The PDK used here is ASAP7 with modified .lib files: the timing, capacitance and power values were changed, while the .lef, .gds and wire RC files are unchanged. All results below are for the modified .lib, and differ from what the original PDK gives.

==> src/rtl/pipe_pkg.sv <==
// Shared types and constants for the elastic pipeline-stage registers.
// Holds the skid-buffer state encoding and the default ID/EX payload layout.
package pipe_pkg;

    localparam logic [1:0] ST_EMPTY = 2'd0;
    localparam logic [1:0] ST_ONE   = 2'd1;
    localparam logic [1:0] ST_TWO   = 2'd2;

    typedef enum logic [1:0] {
        EMPTY = ST_EMPTY,
        ONE   = ST_ONE,
        TWO   = ST_TWO
    } pipe_state_t;

    // ID/EX payload: pc | rs1 | rs2 | imm | rd | control, LSB first.
    localparam int unsigned ID_EX_W        = 155;
    localparam int unsigned ID_EX_PC_LSB   = 0;
    localparam int unsigned ID_EX_RS1_LSB  = 32;
    localparam int unsigned ID_EX_RS2_LSB  = 64;
    localparam int unsigned ID_EX_IMM_LSB  = 96;
    localparam int unsigned ID_EX_RD_LSB   = 128;
    localparam int unsigned ID_EX_CTRL_LSB = 133;

endpackage

==> src/rtl/pipe_sat_counter.sv <==
// Saturating up-counter with asynchronous active-high reset.
module pipe_sat_counter #(
    parameter int unsigned CNT_W = 16
) (
    input  logic             clk,
    input  logic             rst,
    input  logic             inc,
    output logic [CNT_W-1:0] count
);

    function automatic logic [CNT_W-1:0] sat_inc(input logic [CNT_W-1:0] v);
        if (&v) return v;
        return v + 1'b1;
    endfunction

    always_ff @(posedge clk or posedge rst) begin
        if (rst)
            count <= '0;
        else if (inc)
            count <= sat_inc(count);
    end

endmodule

==> src/rtl/pipe_skid_reg.sv <==
// Elastic pipeline-stage register with a two-entry skid buffer and registered in_ready.
// Optional performance counters are built when PIPE_PERF_CNT_EN is defined.
module pipe_skid_reg
    import pipe_pkg::*;
#(
    parameter int unsigned DATA_W         = ID_EX_W,
    parameter bit          CLEAR_ON_FLUSH = 1'b1,
    parameter int unsigned CNT_W          = 16
) (
    input  logic              clk,
    input  logic              rst,
    input  logic              flush,
    input  logic              in_valid,
    output logic              in_ready,
    input  logic [DATA_W-1:0] in_data,
    output logic              out_valid,
    input  logic              out_ready,
    output logic [DATA_W-1:0] out_data
`ifdef PIPE_PERF_CNT_EN
    ,
    output logic [CNT_W-1:0]  stall_cnt,
    output logic [CNT_W-1:0]  flush_cnt
`endif
);

    if (DATA_W < 1 || CNT_W < 1) begin : g_bad_param
        $error("pipe_skid_reg: DATA_W and CNT_W must be at least 1");
    end

    pipe_state_t       state, state_next;
    logic [DATA_W-1:0] main_data, skid_data;
    logic              load_main, main_from_skid, load_skid, clear_data;

    // Both handshake outputs come straight from the state flops.
    assign out_valid = (state != EMPTY);
    assign in_ready  = (state != TWO);
    assign out_data  = main_data;

    always_ff @(posedge clk or posedge rst) begin
        if (rst)
            state <= EMPTY;
        else
            state <= state_next;
    end

    always_comb begin
        state_next     = state;
        load_main      = 1'b0;
        main_from_skid = 1'b0;
        load_skid      = 1'b0;
        clear_data     = 1'b0;
        if (flush) begin
            state_next = EMPTY;
            clear_data = CLEAR_ON_FLUSH;
        end else begin
            case (state)
                EMPTY: begin
                    if (in_valid) begin
                        load_main  = 1'b1;
                        state_next = ONE;
                    end
                end
                ONE: begin
                    if (in_valid && out_ready) begin
                        load_main = 1'b1;
                    end else if (in_valid) begin
                        load_skid  = 1'b1;
                        state_next = TWO;
                    end else if (out_ready) begin
                        state_next = EMPTY;
                    end
                end
                TWO: begin
                    if (out_ready) begin
                        load_main      = 1'b1;
                        main_from_skid = 1'b1;
                        state_next     = ONE;
                    end
                end
                default: state_next = EMPTY;
            endcase
        end
    end

    always_ff @(posedge clk or posedge rst) begin
        if (rst) begin
            main_data <= '0;
            skid_data <= '0;
        end else if (clear_data) begin
            main_data <= '0;
            skid_data <= '0;
        end else begin
            if (load_main)
                main_data <= main_from_skid ? skid_data : in_data;
            if (load_skid)
                skid_data <= in_data;
        end
    end

`ifdef PIPE_PERF_CNT_EN
    pipe_sat_counter #(.CNT_W(CNT_W)) u_stall_cnt (
        .clk   (clk),
        .rst   (rst),
        .inc   (out_valid & ~out_ready),
        .count (stall_cnt)
    );

    pipe_sat_counter #(.CNT_W(CNT_W)) u_flush_cnt (
        .clk   (clk),
        .rst   (rst),
        .inc   (flush),
        .count (flush_cnt)
    );
`endif

endmodule

==> config.mk <==
export PLATFORM = asap7
export DESIGN_NAME = pipe_skid_reg
export DESIGN_NICKNAME = d
export VERILOG_FILES = /design/src/rtl/pipe_pkg.sv /design/src/rtl/pipe_sat_counter.sv /design/src/rtl/pipe_skid_reg.sv
export SDC_FILE = /design/constraint.sdc
export NUM_CORES = 1
export LEC_CHECK = 0
export ABC_CLOCK_PERIOD_IN_PS = 2570
export BUFFER_PORTS_ARGS = -buffer_cell BUFx2_ASAP7_75t_R
export CAP_MARGIN = 15
export CORE_MARGIN = 1
export CORE_UTILIZATION = 30
export CORNER = WC
export DETAILED_ROUTE_END_ITERATION = 8
export GPL_ROUTABILITY_DRIVEN = 0
export MAX_ROUTING_LAYER = M5
export SYNTH_ARGS = -nofsm -noshare
export SYNTH_HDL_FRONTEND = slang
export SYNTH_SLANG_ARGS = --single-unit
export WC_NLDM_LIB_FILES = /design/modified/asap7sc7p5t_AO_RVT_SS_nldm_211120.lib /design/modified/asap7sc7p5t_INVBUF_RVT_SS_nldm_220122.lib /design/modified/asap7sc7p5t_OA_RVT_SS_nldm_211120.lib /design/modified/asap7sc7p5t_SIMPLE_RVT_SS_nldm_211120.lib /design/modified/asap7sc7p5t_SEQ_RVT_SS_nldm_220123.lib
==> constraint.sdc <==
# times in ps, capacitances in fF
create_clock -name clk -period 2570 [get_ports clk]
set_input_delay 385.5 -clock clk [delete_from_list [all_inputs] [get_ports clk]]
set_output_delay 385.5 -clock clk [all_outputs]
set_load 0.5 [all_outputs]
==> asap7_excerpts/config.mk <==
# From asap7/config.mk (excerpt)
# A value set with ?= is a default, which the design's own settings replace.
export DONT_USE_CELLS          = *x1p*_ASAP7* *xp*_ASAP7*
export DONT_USE_CELLS          += SDF* ICG*
export PLACE_DENSITY ?= 0.60
export MIN_ROUTING_LAYER       ?= M2
export MIN_CLK_ROUTING_LAYER   ?= M4
export MAX_ROUTING_LAYER       ?= M7
==> asap7_excerpts/tech.lef <==
# From asap7/lef/asap7_tech_1x_201209.lef (excerpt)
LAYER M1
  TYPE ROUTING ;
  DIRECTION VERTICAL ;
  PITCH 0.036 ;
  WIDTH 0.018 ;
END M1
LAYER M2
  TYPE ROUTING ;
  DIRECTION HORIZONTAL ;
  WIDTH 0.018 ;
  PITCH 0.045 0.036 ;
END M2
LAYER M3
  TYPE ROUTING ;
  DIRECTION VERTICAL ;
  PITCH 0.036 ;
  WIDTH 0.018 ;
END M3
LAYER M4
  TYPE ROUTING ;
  DIRECTION HORIZONTAL ;
  PITCH 0.048 ;
  WIDTH 0.024 ;
END M4
LAYER M5
  TYPE ROUTING ;
  DIRECTION VERTICAL ;
  PITCH 0.048 ;
  WIDTH 0.024 ;
END M5
LAYER M6
  TYPE ROUTING ;
  DIRECTION HORIZONTAL ;
  PITCH 0.064 ;
  WIDTH 0.032 ;
END M6
LAYER M7
  TYPE ROUTING ;
  DIRECTION VERTICAL ;
  PITCH 0.064 ;
  WIDTH 0.032 ;
  TYPE ROUTING ;
  DIRECTION VERTICAL ;
END M7
# From asap7/lef/asap7sc7p5t_28_R_1x_220121a.lef (excerpt)
SITE asap7sc7p5t
  CLASS CORE ;
  SIZE 0.054 BY 0.270 ;
END asap7sc7p5t
==> asap7_excerpts/setRC.tcl <==
# From asap7/setRC.tcl (excerpt)
# kohm/um and fF/um, for estimates until the routed wires are extracted.
set_layer_rc -layer M2 -resistance 4.62311E-02 -capacitance 1.84542E-01
set_layer_rc -layer M3 -resistance 3.63251E-02 -capacitance 1.53955E-01
set_layer_rc -layer M4 -resistance 2.03083E-02 -capacitance 1.89434E-01
set_layer_rc -layer M5 -resistance 1.93005E-02 -capacitance 1.71593E-01
set_layer_rc -layer M6 -resistance 1.18619E-02 -capacitance 1.76146E-01
set_layer_rc -layer M7 -resistance 1.25311E-02 -capacitance 1.47030E-01
set_wire_rc -signal -resistance 3.23151E-02 -capacitance 1.73323E-01
set_wire_rc -clock -resistance 5.13971E-02 -capacitance 1.44549E-01
==> asap7_excerpts/modified/cells.lib <==
/* Modified .lib (not the original ASAP7 values) */
/* An excerpt, not the whole library; the values are the modified ones that the flow read. It holds,
   for a selection of cell families, the type with the most total area after synthesis of the first
   run. Some cells of the worst setup path after synthesis of the first run are included. Some of
   that path's arcs have their delay table, with only the index points near the path's slews and
   loads. Where several tables fit an arc's edges, the slowest sets its delay; tables that set no
   delay on this path are left out. The other tables are samples, cut to their first index points.
   Units and nominal conditions, the same in each file, are given once. Everything else is left out.
   */
/* /design/modified/asap7sc7p5t_AO_RVT_SS_nldm_211120.lib (modified) */
library (asap7sc7p5t_AO_RVT_SS_nldm_211120) {
  delay_model : table_lookup;
  capacitive_load_unit (1,ff);
  leakage_power_unit : "1pW";
  time_unit : "1ps";
  voltage_unit : "1V";
  input_threshold_pct_fall : 50;
  input_threshold_pct_rise : 50;
  nom_voltage : 0.63;
  output_threshold_pct_fall : 50;
  output_threshold_pct_rise : 50;
  slew_lower_threshold_pct_fall : 10;
  slew_lower_threshold_pct_rise : 10;
  slew_upper_threshold_pct_fall : 90;
  slew_upper_threshold_pct_rise : 90;
  lu_table_template (delay_template_7x7_x1) {
    variable_1 : input_net_transition;
    variable_2 : total_output_net_capacitance;
  }
  power_lut_template (power_template_7x7_x1) {
    variable_1 : input_transition_time;
    variable_2 : total_output_net_capacitance;
  }
  cell (AOI22x1_ASAP7_75t_R) {
    area : 0.1458;
    leakage_power () {
      value : 1272.14;
    }
    pin (Y) {
      direction : output;
      function : "(!A1 * !B1) + (!A1 * !B2) + (!A2 * !B1) + (!A2 * !B2)";
      max_capacitance : 46.08;
      timing () {
        related_pin : "B1";
        timing_sense : negative_unate;
        timing_type : combinational;
        when : "(!A1 * A2 * B2)";
        cell_rise (delay_template_7x7_x1) {
          index_1 ("10, 20, 40");
          index_2 ("0.72, 1.44, 2.88");
          values ( \
            "12.3033, 15.2152, 20.9892", \
            "13.9488, 16.8774, 22.6527", \
            "16.9079, 20.0757, 25.8841" \
          );
        }
      }
      internal_power () {
        related_pin : "B2";
        when : "(!A1 * !A2 * B1)";
        rise_power (power_template_7x7_x1) {
          index_1 ("5, 10, 20");
          index_2 ("0.72, 1.44");
          values ( \
            "0.264159, 0.265889", \
            "0.260501, 0.262801", \
            "0.255958, 0.258498" \
          );
        }
      }
    }
    pin (A1) {
      direction : input;
      capacitance : 1.44198;
    }
    pin (A2) {
      direction : input;
      capacitance : 1.63825;
    }
    pin (B1) {
      direction : input;
      capacitance : 1.31565;
    }
    pin (B2) {
      direction : input;
      capacitance : 1.51599;
    }
  }
}
/* /design/modified/asap7sc7p5t_INVBUF_RVT_SS_nldm_220122.lib (modified) */
library (asap7sc7p5t_INVBUF_RVT_SS_nldm_211120) {
  lu_table_template (delay_template_7x7_x1) {
    variable_1 : input_net_transition;
    variable_2 : total_output_net_capacitance;
  }
  cell (BUFx2_ASAP7_75t_R) {
    area : 0.0729;
    pin (Y) {
      direction : output;
      function : "A";
      max_capacitance : 92.16;
      timing () {
        related_pin : "A";
        timing_sense : positive_unate;
        timing_type : combinational;
        cell_fall (delay_template_7x7_x1) {
          index_1 ("5, 10, 20, 40");
          index_2 ("2.88, 5.76, 11.52, 23.04");
          values ( \
            "23.6062, 29.3729, 39.93, 60.441", \
            "24.8013, 30.5762, 41.144, 61.654", \
            "27.4531, 33.2203, 43.8067, 64.338", \
            "32.5912, 38.3354, 48.8121, 69.2954" \
          );
        }
      }
    }
    pin (A) {
      direction : input;
      capacitance : 0.501435;
    }
  }
  cell (BUFx6f_ASAP7_75t_R) {
    area : 0.1458;
    leakage_power () {
      value : 2772.28;
    }
    pin (Y) {
      direction : output;
      function : "A";
      max_capacitance : 184.32;
    }
    pin (A) {
      direction : input;
      capacitance : 1.10805;
    }
  }
  cell (INVx1_ASAP7_75t_R) {
    area : 0.04374;
    leakage_power () {
      value : 487.939;
    }
    pin (Y) {
      direction : output;
      function : "!A";
      max_capacitance : 46.08;
      timing () {
        related_pin : "A";
        timing_sense : negative_unate;
        timing_type : combinational;
        cell_rise (delay_template_7x7_x1) {
          index_1 ("5, 10");
          index_2 ("0.72, 1.44");
          values ( \
            "6.35906, 9.35891", \
            "7.49152, 10.5121" \
          );
        }
      }
    }
    pin (A) {
      direction : input;
      capacitance : 0.752396;
    }
  }
}
/* /design/modified/asap7sc7p5t_OA_RVT_SS_nldm_211120.lib (modified) */
library (asap7sc7p5t_OA_RVT_SS_nldm_211120) {
  lu_table_template (delay_template_7x7_x1) {
    variable_1 : input_net_transition;
    variable_2 : total_output_net_capacitance;
  }
  power_lut_template (power_template_7x7_x1) {
    variable_1 : input_transition_time;
    variable_2 : total_output_net_capacitance;
  }
  cell (OAI21x1_ASAP7_75t_R) {
    area : 0.11664;
    leakage_power () {
      value : 820.96;
    }
    pin (Y) {
      direction : output;
      function : "(!A1 * !A2) + (!B)";
      max_capacitance : 46.08;
      timing () {
        related_pin : "A1";
        timing_sense : negative_unate;
        timing_type : combinational;
        cell_rise (delay_template_7x7_x1) {
          index_1 ("5, 10");
          index_2 ("0.72, 1.44");
          values ( \
            "15.2632, 19.9862", \
            "16.6881, 21.3887" \
          );
        }
      }
      internal_power () {
        related_pin : "B";
        when : "(!A1 * A2)";
        rise_power (power_template_7x7_x1) {
          index_1 ("5, 10");
          index_2 ("0.72, 1.44, 2.88");
          values ( \
            "0.13276, 0.134421, 0.135878", \
            "0.1304, 0.132057, 0.134407" \
          );
        }
      }
    }
    pin (A1) {
      direction : input;
      capacitance : 1.10022;
    }
    pin (A2) {
      direction : input;
      capacitance : 0.935573;
    }
    pin (B) {
      direction : input;
      capacitance : 1.24929;
    }
  }
}
/* /design/modified/asap7sc7p5t_SIMPLE_RVT_SS_nldm_211120.lib (modified) */
library (asap7sc7p5t_SIMPLE_RVT_SS_nldm_211120) {
  lu_table_template (delay_template_7x7_x1) {
    variable_1 : input_net_transition;
    variable_2 : total_output_net_capacitance;
  }
  cell (AND2x2_ASAP7_75t_R) {
    area : 0.08748;
    leakage_power () {
      value : 1603.51;
    }
    pin (Y) {
      direction : output;
      function : "(A * B)";
      max_capacitance : 92.16;
      timing () {
        related_pin : "A";
        timing_sense : positive_unate;
        timing_type : combinational;
        cell_rise (delay_template_7x7_x1) {
          index_1 ("5, 10, 20");
          index_2 ("1.44, 2.88");
          values ( \
            "18.4155, 22.1081", \
            "19.3435, 23.0342", \
            "21.0484, 24.7276" \
          );
        }
      }
    }
    pin (A) {
      direction : input;
      capacitance : 0.653344;
    }
    pin (B) {
      direction : input;
      capacitance : 0.715966;
    }
  }
  cell (NAND2x1_ASAP7_75t_R) {
    area : 0.08748;
    leakage_power () {
      value : 591.542;
    }
    pin (Y) {
      direction : output;
      function : "(!A) + (!B)";
      max_capacitance : 46.08;
      timing () {
        related_pin : "A";
        timing_sense : negative_unate;
        timing_type : combinational;
        cell_rise (delay_template_7x7_x1) {
          index_1 ("5, 10, 20");
          index_2 ("0.72, 1.44, 2.88");
          values ( \
            "9.66157, 12.7251, 18.7231", \
            "10.7228, 13.8127, 19.8356", \
            "13.0062, 16.0773, 22.1004" \
          );
        }
      }
    }
    pin (A) {
      direction : input;
      capacitance : 1.17462;
    }
    pin (B) {
      direction : input;
      capacitance : 1.17404;
    }
  }
  cell (NOR2x2_ASAP7_75t_R) {
    area : 0.1458;
    leakage_power () {
      value : 1217.28;
    }
    pin (Y) {
      direction : output;
      function : "(!A * !B)";
      max_capacitance : 92.16;
      timing () {
        related_pin : "A";
        timing_sense : negative_unate;
        timing_type : combinational;
        cell_rise (delay_template_7x7_x1) {
          index_1 ("5, 10, 20");
          index_2 ("1.44, 2.88");
          values ( \
            "14.0888, 18.8551", \
            "15.7266, 20.5261", \
            "18.5554, 23.3858" \
          );
        }
      }
    }
    pin (A) {
      direction : input;
      capacitance : 2.58849;
    }
    pin (B) {
      direction : input;
      capacitance : 2.75592;
    }
  }
  cell (OR2x2_ASAP7_75t_R) {
    area : 0.08748;
    leakage_power () {
      value : 806.19;
    }
    pin (Y) {
      direction : output;
      function : "(A) + (B)";
      max_capacitance : 92.16;
      timing () {
        related_pin : "B";
        timing_sense : positive_unate;
        timing_type : combinational;
        cell_fall (delay_template_7x7_x1) {
          index_1 ("10, 20, 40");
          index_2 ("1.44, 2.88, 5.76");
          values ( \
            "21.9427, 25.1282, 30.3801", \
            "23.6649, 26.8578, 32.1108", \
            "27.4721, 30.6398, 35.8649" \
          );
        }
      }
    }
    pin (A) {
      direction : input;
      capacitance : 0.520337;
    }
    pin (B) {
      direction : input;
      capacitance : 0.535503;
    }
  }
  cell (OR4x1_ASAP7_75t_R) {
    area : 0.10206;
    pin (Y) {
      direction : output;
      function : "(A) + (B) + (C) + (D)";
      max_capacitance : 46.08;
      timing () {
        related_pin : "C";
        timing_sense : positive_unate;
        timing_type : combinational;
        cell_fall (delay_template_7x7_x1) {
          index_1 ("20, 40, 80");
          index_2 ("1.44, 2.88, 5.76");
          values ( \
            "39.6546, 45.8147, 56.0145", \
            "41.7605, 47.9279, 58.1181", \
            "45.7317, 51.9343, 62.2011" \
          );
        }
      }
    }
    pin (A) {
      direction : input;
      capacitance : 0.609387;
    }
    pin (B) {
      direction : input;
      capacitance : 0.560868;
    }
    pin (C) {
      direction : input;
      capacitance : 0.556438;
    }
    pin (D) {
      direction : input;
      capacitance : 0.577441;
    }
  }
  cell (TIEHIx1_ASAP7_75t_R) {
    area : 0.04374;
    leakage_power () {
      value : 0.496549;
    }
    pin (H) {
      direction : output;
      function : "1";
    }
  }
}
/* /design/modified/asap7sc7p5t_SEQ_RVT_SS_nldm_220123.lib (modified) */
library (asap7sc7p5t_SEQ_RVT_SS_nldm_220123) {
  lu_table_template (delay_template_7x7) {
    variable_1 : input_net_transition;
    variable_2 : total_output_net_capacitance;
  }
  power_lut_template (passive_power_template_7x1) {
    variable_1 : input_transition_time;
  }
  cell (DFFASRHQNx1_ASAP7_75t_R) {
    area : 0.37908;
    leakage_power () {
      value : 1761.93;
    }
    pin (QN) {
      direction : output;
      function : "IQN";
      max_capacitance : 46.08;
      timing () {
        related_pin : "CLK";
        timing_sense : non_unate;
        timing_type : rising_edge;
        cell_rise (delay_template_7x7) {
          index_1 ("5, 10, 20");
          index_2 ("0.72, 1.44, 2.88");
          values ( \
            "69.3782, 76.8585, 89.2624", \
            "71.0729, 78.5667, 90.967", \
            "74.4937, 81.9947, 94.3966" \
          );
        }
      }
    }
    pin (CLK) {
      direction : input;
      capacitance : 0.468701;
      internal_power () {
        when : "(!D * !RESETN * !SETN * !QN)";
        rise_power (passive_power_template_7x1) {
          index_1 ("5, 10");
          values ( \
            "0.193164, 0.191733" \
          );
        }
      }
    }
    pin (D) {
      direction : input;
      capacitance : 0.570036;
    }
    pin (RESETN) {
      direction : input;
      capacitance : 0.760347;
    }
    pin (SETN) {
      direction : input;
      capacitance : 1.10852;
    }
    ff (IQN,IQNN) {
      clear : "!SETN";
      clocked_on : "CLK";
      next_state : "!D";
      preset : "!RESETN";
    }
  }
}
# results with the modified .lib
# Word level (Yosys, flattened, before mapping)

Cells that the tools add are included.

Reduce and logical (&&, ||, !) cells: 6
Muxes and demuxes: 23
Equal/unequal tests: 7

Operator list:

| kind                 | number |
|---|---|
| $mux W155            | 5 |
| $mux W2              | 6 |
| $mux W1              | 10 |
| $ne A3 B3 Y1 const B | 3 |
| $pmux W2 S3          | 1 |
| $reduce_bool A2 Y1   | 3 |
| $ne A4 B4 Y1 const B | 1 |
| $reduce_and A4 Y1    | 1 |
| $pmux W1 S3          | 1 |
| $eq A2 B1 Y1 const B | 1 |
| $eq A2 B2 Y1 const B | 1 |
| $logic_not A2 Y1     | 1 |
| $ne A2 B2 Y1 const B | 1 |
| $logic_and A1 B1 Y1  | 1 |

Output and inout bits: 157
Logic and storage cells: 39
Flip-flop bits (word level): 312

# Logic depth before layout (Yosys ltp)

Gate-level depths: netlist of the first run.

Depth after elaboration: 6
Mapped depth: 8
Depth with buffers taken out: 4

# Worst setup path after synthesis of the first run

Ideal clock, no wire load.

Path type: in2reg
Start point: input flush
End point: register main_data[0], in the netlist out_data[0]
Setup slack: 1,965.0 ps
Setup time: 33.3 ps
Data arrival time: 571.7 ps
Stages on the path: 6
Cells stage by stage: BUFx2 OR4x1 BUFx2 BUFx2 OR2x2 AOI22x1

Cells in the longest elaborated chain, start to end: 4

Ends and longest elaborated chain:

| element              | RTL line            | source |
|---|---|---|
| start, declared      | pipe_skid_reg.sv:12 | `input logic flush,` |
| $mux W1              | pipe_skid_reg.sv:52 | `if (flush) begin` |
| $mux W155            | pipe_skid_reg.sv:94 | `main_data <= main_from_skid ? skid_data : in_data;` |
| $mux W155            | pipe_skid_reg.sv:93 | `if (load_main)` |
| $mux W155            | pipe_skid_reg.sv:89 | `end else if (clear_data) begin` |
| end signal, assigned | pipe_skid_reg.sv:94 |  |
| end, declared        | pipe_skid_reg.sv:31 | `logic [DATA_W-1:0] main_data, skid_data;` |

Several ways; a longest one is shown, not always the timed one. The select of a mux whose other input is x is not followed.
A chain may end at the register's enable or synchronous reset.

# Worst setup path after layout of the first run

Start point: input flush
End point: register main_data[97], in the netlist out_data[97]

Same word-level chain as after synthesis.

# Use of the excerpt's cells after synthesis of the first run

Instances and area:

| cell             | number | area (um^2) |
|---|---|---|
| DFFASRHQNx1      | 312    | 118.273 |
| AOI22x1          | 130    | 18.954 |
| OAI21x1          | 131    | 15.280 |
| OR2x2            | 130    | 11.372 |
| NAND2x1          | 116    | 10.148 |
| INVx1            | 226    | 9.885 |
| BUFx6f           | 36     | 5.249 |
| BUFx2            | 59     | 4.301 |
| AND2x2           | 2      | 0.175 |
| NOR2x2           | 1      | 0.146 |
| OR4x1            | 1      | 0.102 |
| TIEHIx1          | 1      | 0.044 |
| other types (14) | 240    | 29.831 |
| all cells        | 1,385  | 223.759 |

# Worst setup path after synthesis of the first run, arc by arc

Ideal clock, no wire load.

Path type: in2reg
Input arrival: 385.5 ps

Arc by arc:

| cell    | timing arc | transitions  | slew at the input (ps) | load capacitance (fF) | cell delay (ps) |
|---|---|---|---|---|---|
| BUFx2   | A -> Y     | fall -> fall | 0.0                    | 12.07                 | 39.7 |
| OR4x1   | C -> Y     | fall -> fall | 48.1                   | 2.01                  | 45.0 |
| BUFx2   | A -> Y     | fall -> fall | 21.8                   | 5.01                  | 32.2 |
| BUFx2   | A -> Y     | fall -> fall | 23.3                   | 5.34                  | 33.2 |
| OR2x2   | B -> Y     | fall -> fall | 24.5                   | 1.31                  | 24.2 |
| AOI22x1 | B1 -> Y    | fall -> rise | 10.6                   | 0.57                  | 11.8 |

Data arrival time: 571.7 ps
Required time: 2,536.7 ps
Setup slack: 1,965.0 ps

# results with the modified .lib
==> flow_metrics.tcl, run 1 <==
set metrics [dict create \
    status "complete, no violations" \
    utilization_pct 36.2 \
    clock_skew_ps 11.6 \
    critPathRequiredTime_ps 2622 \
    port_buffers 316 \
    yosysSeqAreaShare_pct 52.9 \
    dr_wl_m4_um 574 \
    synth_top_cell_by_area "DFFASRHQNx1" \
    wirelength_um 5680 \
    cts_sinks 312 \
    clkTransAtPathRegs_ps 17 \
    setup_viol 0 \
    synthDistinctLibCells 26 \
    drt_pre_antenna_iters 4 \
    clk_latency_ps 94 \
    fp.dieW_um 29.3 \
    grt_pass1_vias 14600 \
    area_growth_pct 19.0 \
    p_comb_share_pct 19.4 \
    power.leakage_nw 1150 \
    drv_slew 0 \
    p_per_area_nw_per_um2 796 \
    dr.first_iter.drc_count 346 \
    ir_drop_mv 0.537 \
    path_class "in -> reg" \
    viasPerCell 7.14 \
    root_buffer "BUFx8" \
    synth-main-ff-cell "DFFASRHQNx1" \
    ys_async_sr_fraction_pct 100 \
    setup_ws_ps 1751 \
    grt_max_degree 123 \
    fmax_mhz 1220 \
    dp_hpwl_um 3630 \
    placeableCoreArea_um2 736 \
    hold_path_class "reg -> reg" \
    ctsHoldBuffers 0 \
    critical_path.slowest_cell "BUFx5" \
    critical-path-max-stage-delay_ps 98 \
    wire_per_inst_um 2.58 \
    yosys.cell_count.top_type "DFFASRHQNx1" \
    htreeDepth 1 \
    clock_power_share_pct 41.4 \
    cp.arrival_ps 871 \
    synthesis.area_um2 224 \
    rrSetupSlack_ps 1928 \
    die_h_um 29.3 \
    cp_max_fo 57 \
    avgSynthCellArea_um2 0.162 \
    cts_resized 0 \
    seqPwrFrac_pct 39.2 \
    max-slew-margin-rel_pct 5.52 \
    rsz0062_at_grt "no" \
    clockBufferDepth 3 \
    m2_length_um 2280 \
    overflow 0 \
    ios 317 \
    cts_tree "built" \
    crit_path_end_kind "register" \
    cts_buffers 21 \
    maxCapViolations 0 \
    placementRows 100 \
    p_int_uw 134 \
    die-area_um2 859 \
    wl_m3_um 2570 \
    drc 0 \
    crit_chain "BUFx2 > INVx2 > OA31x2 > BUFx5 > BUFx5 > OAI21x1 > AOI22x1" \
    start_kind "primary input" \
    worst_pin_slew_ps 302 \
    crit_top_cell "BUFx5" \
    finalSetupTns_ps 0 \
    drive_gt1_share_pct 32.1 \
    ys_seq_elements 312 \
    post-cts-setup-buffers 0 \
    synth_common_cells "DFFASRHQNx1, INVx1, OAI21x1" \
    diodes 0 \
    vias 15700 \
    synth_top_area_share_pct 52.9 \
    power_switching_uw 76.9 \
    report.final.hold_viol_count 0 \
    grt_util_all_layers_pct 10.0 \
    ant_nets 0 \
    period_minus_slack_ps 819 \
    period_share_pct 31.9 \
    swShare_pct 36.3 \
    pre_cts_slack_ps 1666 \
    final_nets 2100 \
    synth_warnings 1 \
    start_util_pct 30.4 \
    n_fill_cell 3504 \
    syn-instance-count 1385 \
    synth_area_leaders "DFFASRHQNx1, AOI22x1, OAI21x1" \
    grt_first_pass_wirelength_um 8530 \
]
-- placed cells by master (no fill, tap or decap), types with 2 or more instances in the layout --
master,n
BUFx6f,3
INVx2,2
AND3x1,2
BUFx2,331
TIEHIx1,312
OA21x2,2
AO22x1,67
BUFx24,2
AND2x2,2
NAND2x1,116
AOI211x1,25
OAI21x1,131
BUFx8,3
BUFx5,7
OA211x2,114
BUFx16f,18
INVx3,3
DFFASRHQNx1,312
BUFx3,2
OR3x1,3
INVx1,224
AOI22x1,130
OR2x2,130
-- power groups by stage --
stage	Sequential [mW]	Clock, mW	Combinational [mW]
after CTS	0.0831	0.0895	0.0415
after global routing	0.0835	0.0928	0.0439
after floorplan	0.0836	0	0.0290
after detailed placement	0.0841	0	0.0413
final	0.0831	0.0877	0.0411
after global placement	0.0840	0	0.0410
-- through the flow --
step	std cells	instance area (µm²)	hold slack [ps]	total power, mW
2_1_floorplan	1696	237	72.8	0.113
3_3_place_gp	2168	258	74.7	0.125
3_5_place_dp	2168	258	74.8	0.125
4_1_cts	2202	266	74.9	0.214
5_1_grt	2202	266	75.6	0.220
6_report	2202	266	74.4	0.212
-- layer usage --
metal | track usage, % | up-vias | share of wire, %
M3 | 14.2 | 981 | 45
M7 | - | - | 0
M1 | - | 5434 | -
M4 | 2.13 | 194 | 10
M2 | 19.5 | 9104 | 40
M5 | 2.25 | 0 | 4.6
M6 | - | 0 | 0
-- worst paths after layout --
check / startpoint / cells after the start / endpoint
max reg2reg: state[1] / 5 / skid_data[83]
max: flush / 7 / out_data[97]
min: out_data[104] / 1 / out_data[104]
min in group asynchronous: rst / 2 / out_data[51]
min reg2reg: out_data[104] / 1 / out_data[104]
max in group asynchronous: rst / 3 / out_data[77]
-- flip-flops by register name, summed over array words and instances (netlist names) --
| name | count |
|---|---|
| skid_data | 155 |
| out_data | 155 |
| state | 2 |
-- worst max-delay path, delay by kind of cell --
| kind | cells | cell delay [ps] |
|---|---|---|
| buffers and inverters | 4 | 258 |
| AOI/OAI and AO/OA | 3 | 139 |
-- final cells by class --
class	count	area [µm²]	share of cell area [%]
Inverter	227	10.0	3.76
Tap cell	251	7.32	2.75
Clock inverter	4	0.335	0.126
Multi-Input combinational cell	729	83.9	31.5
Clock buffer	30	7.73	2.90
Sequential cell	312	118	44.4
Timing Repair Buffer	337	25.1	9.43
Tie cell	312	13.6	5.12
-- cell families after synthesis --
family / after synthesis / synth area share [%]
buffers and inverters: 343 / 9.62
DFF: 312 / 52.9
and+or+nand+nor: 257 / 10.1
other: 1 / 0.0195
AOI/OAI and AO/OA: 472 / 27.4
Power figures use the tool's default switching activity.
==> run 2: changes to the inputs <==
--- a/config.mk
+++ b/config.mk
@@ -5,7 +5,7 @@
 export SDC_FILE = /design/constraint.sdc
 export NUM_CORES = 1
 export LEC_CHECK = 0
-export ABC_CLOCK_PERIOD_IN_PS = 2570
+export ABC_CLOCK_PERIOD_IN_PS = 775
 export BUFFER_PORTS_ARGS = -buffer_cell BUFx2_ASAP7_75t_R
 export CAP_MARGIN = 15
 export CORE_MARGIN = 1
==> constraint.sdc (replaced) <==
# times in ps, capacitances in fF
create_clock -name clk -period 775 [get_ports clk]
set_input_delay 116.25 -clock clk [delete_from_list [all_inputs] [get_ports clk]]
set_output_delay 116.25 -clock clk [all_outputs]
set_load 0.5 [all_outputs]
# results with the modified .lib
==> run 2 against run 1 <==
Compared with the run above: critical path type is now reg -> reg; via count hardly changed; sequential power grew to 3.3 times the previous value; highest routed layer unchanged; clock power increased to 3.1 times the previous value; hold slack got worse by 45 ps; global-route usage barely moved; critical path depth is 2 lower; final area grew 0.36%; final cell count increased by 0.36%.
==> flow_metrics.tcl, run 2 (synthesized netlist as in run 1, its figures left out) <==
set metrics [dict create \
    drt_pre_antenna_iters 4 \
    cts_tree "built" \
    crit_path_end_kind "register" \
    hold_path_class "in -> async" \
    grt_max_degree 91 \
    drc 0 \
    clkTransAtPathRegs_ps 18 \
    maxCapViolations 0 \
    critical-path-max-stage-delay_ps 130 \
    use_m4_pct 2.08 \
    total_power_uw 681 \
    cts_resized 0 \
    crit_chain "NAND2x2 > OR3x1 > BUFx6f > BUFx6f > OA211x2" \
    port_buffers 316 \
    clk_latency_ps 94 \
    path_class "reg -> reg" \
    cp_max_fo 72 \
    grt_pass1_vias 14700 \
    drv_slew 0 \
    start_kind "register" \
    ios 317 \
    ant_nets 0 \
    mostFrequentLayoutCells "BUFx2, DFFASRHQNx1, TIEHIx1, INVx1, OAI21x1" \
    root_buffer "BUFx8" \
    fmax_mhz 1870 \
    wire_per_inst_um 2.55 \
    critPathRequiredTime_ps 834 \
    vias 15700 \
    placeableCoreArea_um2 736 \
    ir_drop_mv 1.84 \
    viasPerCell 7.11 \
    period_share_pct 69.0 \
    p_per_area_nw_per_um2 2550 \
    overflow 0 \
    htreeDepth 1 \
    power.leakage_nw 1160 \
    setup_ws_ps 240 \
    clock_skew_ps 11.5 \
    die_h_um 29.3 \
    grt_util_m3_pct 14.7 \
    grt_first_pass_wirelength_um 8540 \
    critical_path.slowest_cell "DFFASRHQNx1" \
    worst_pin_slew_ps 260 \
    status "complete, no violations" \
    pre_cts_slack_ps 223 \
    crit_top_cell "BUFx6f" \
    period_minus_slack_ps 535 \
    dp_hpwl_um 3660 \
    setup_viol 0 \
    grt_util_all_layers_pct 10.0 \
    clockBufferDepth 3 \
    crit_buf_inv 2 \
    max-slew-margin-rel_pct 18.8 \
    cts_buffers 20 \
    ctsHoldBuffers 0 \
    finalSetupTns_ps 0 \
    dr.first_iter.drc_count 280 \
    grt_busiest_layer "M2" \
    diodes 0 \
    final_nets 2109 \
    cp_top_family "flip-flops" \
    place_area_um2 259 \
    area_growth_pct 19.5 \
    drive_gt1_share_pct 32.4 \
    hold_ws_ps 29.6 \
    final_common_cell "BUFx2" \
    report.final.hold_viol_count 0 \
    post-cts-setup-buffers 0 \
    start_util_pct 30.4 \
    die-area_um2 859 \
    placementRows 100 \
    cts_sinks 312 \
    gr-usage-m2_pct 19.2 \
    final_cell_area_um2 267 \
    rsz0062_at_grt "no" \
    cp.arrival_ps 594 \
    wirelength_um 5640 \
    fp.dieW_um 29.3 \
]
-- run 2: cell count changes in the layout (fill, tap and decap cells not counted) --
cell / change
BUFx2: -3
BUFx3: +3
BUFx4f: +3
BUFx5: +1
BUFx6f: +3
INVx2: +4
INVx3: -3
-- run 2: path summary, 6_finish.rpt --
kind	to	slack (ps)	depth (start not counted)	startpoint
setup / recovery	skid_data[48]	240	5	state[1]
hold / removal	out_data[50]	30	2	rst
setup reg to reg	skid_data[48]	240	5	state[1]
hold reg to reg	out_data[106]	74	1	out_data[106]
max in group asynchronous	skid_data[128]	494	3	rst
min in group clk	state[0]	40	2	flush
-- run 2: through the flow --
stage | instances | utilization, %
finish | 2210 | 36.3
global placement | 2176 | 35.2
global route | 2210 | 36.3
CTS | 2208 | 36.2
floorplan | 1696 | -
detailed placement | 2176 | 35.2
-- run 2: final cells by class --
cell class / instances / area [µm²]
Timing Repair Buffer: 347 / 26.9
Multi-Input combinational cell: 729 / 83.9
Sequential cell: 312 / 118
Tie cell: 312 / 13.6
Inverter: 227 / 10.0
Clock inverter: 5 / 0.321
Fill cell: 3471 / 469
Clock buffer: 27 / 6.91
Tap cell: 251 / 7.32
-- run 2: per-layer routing --
layer  up-vias  wire [µm]
M1        5451          -
M2        9111       2260
M3         952       2640
M4         192        537
M5           0        206
M6           0          0
M7           -          0
-- run 2: power breakdown --
group / internal, mW / switching [mW] / total, mW
clock: 0.131 / 0.139 / 0.270
combinational: 0.0445 / 0.0905 / 0.136
sequential: 0.252 / 0.0227 / 0.275
total: 0.427 / 0.252 / 0.681
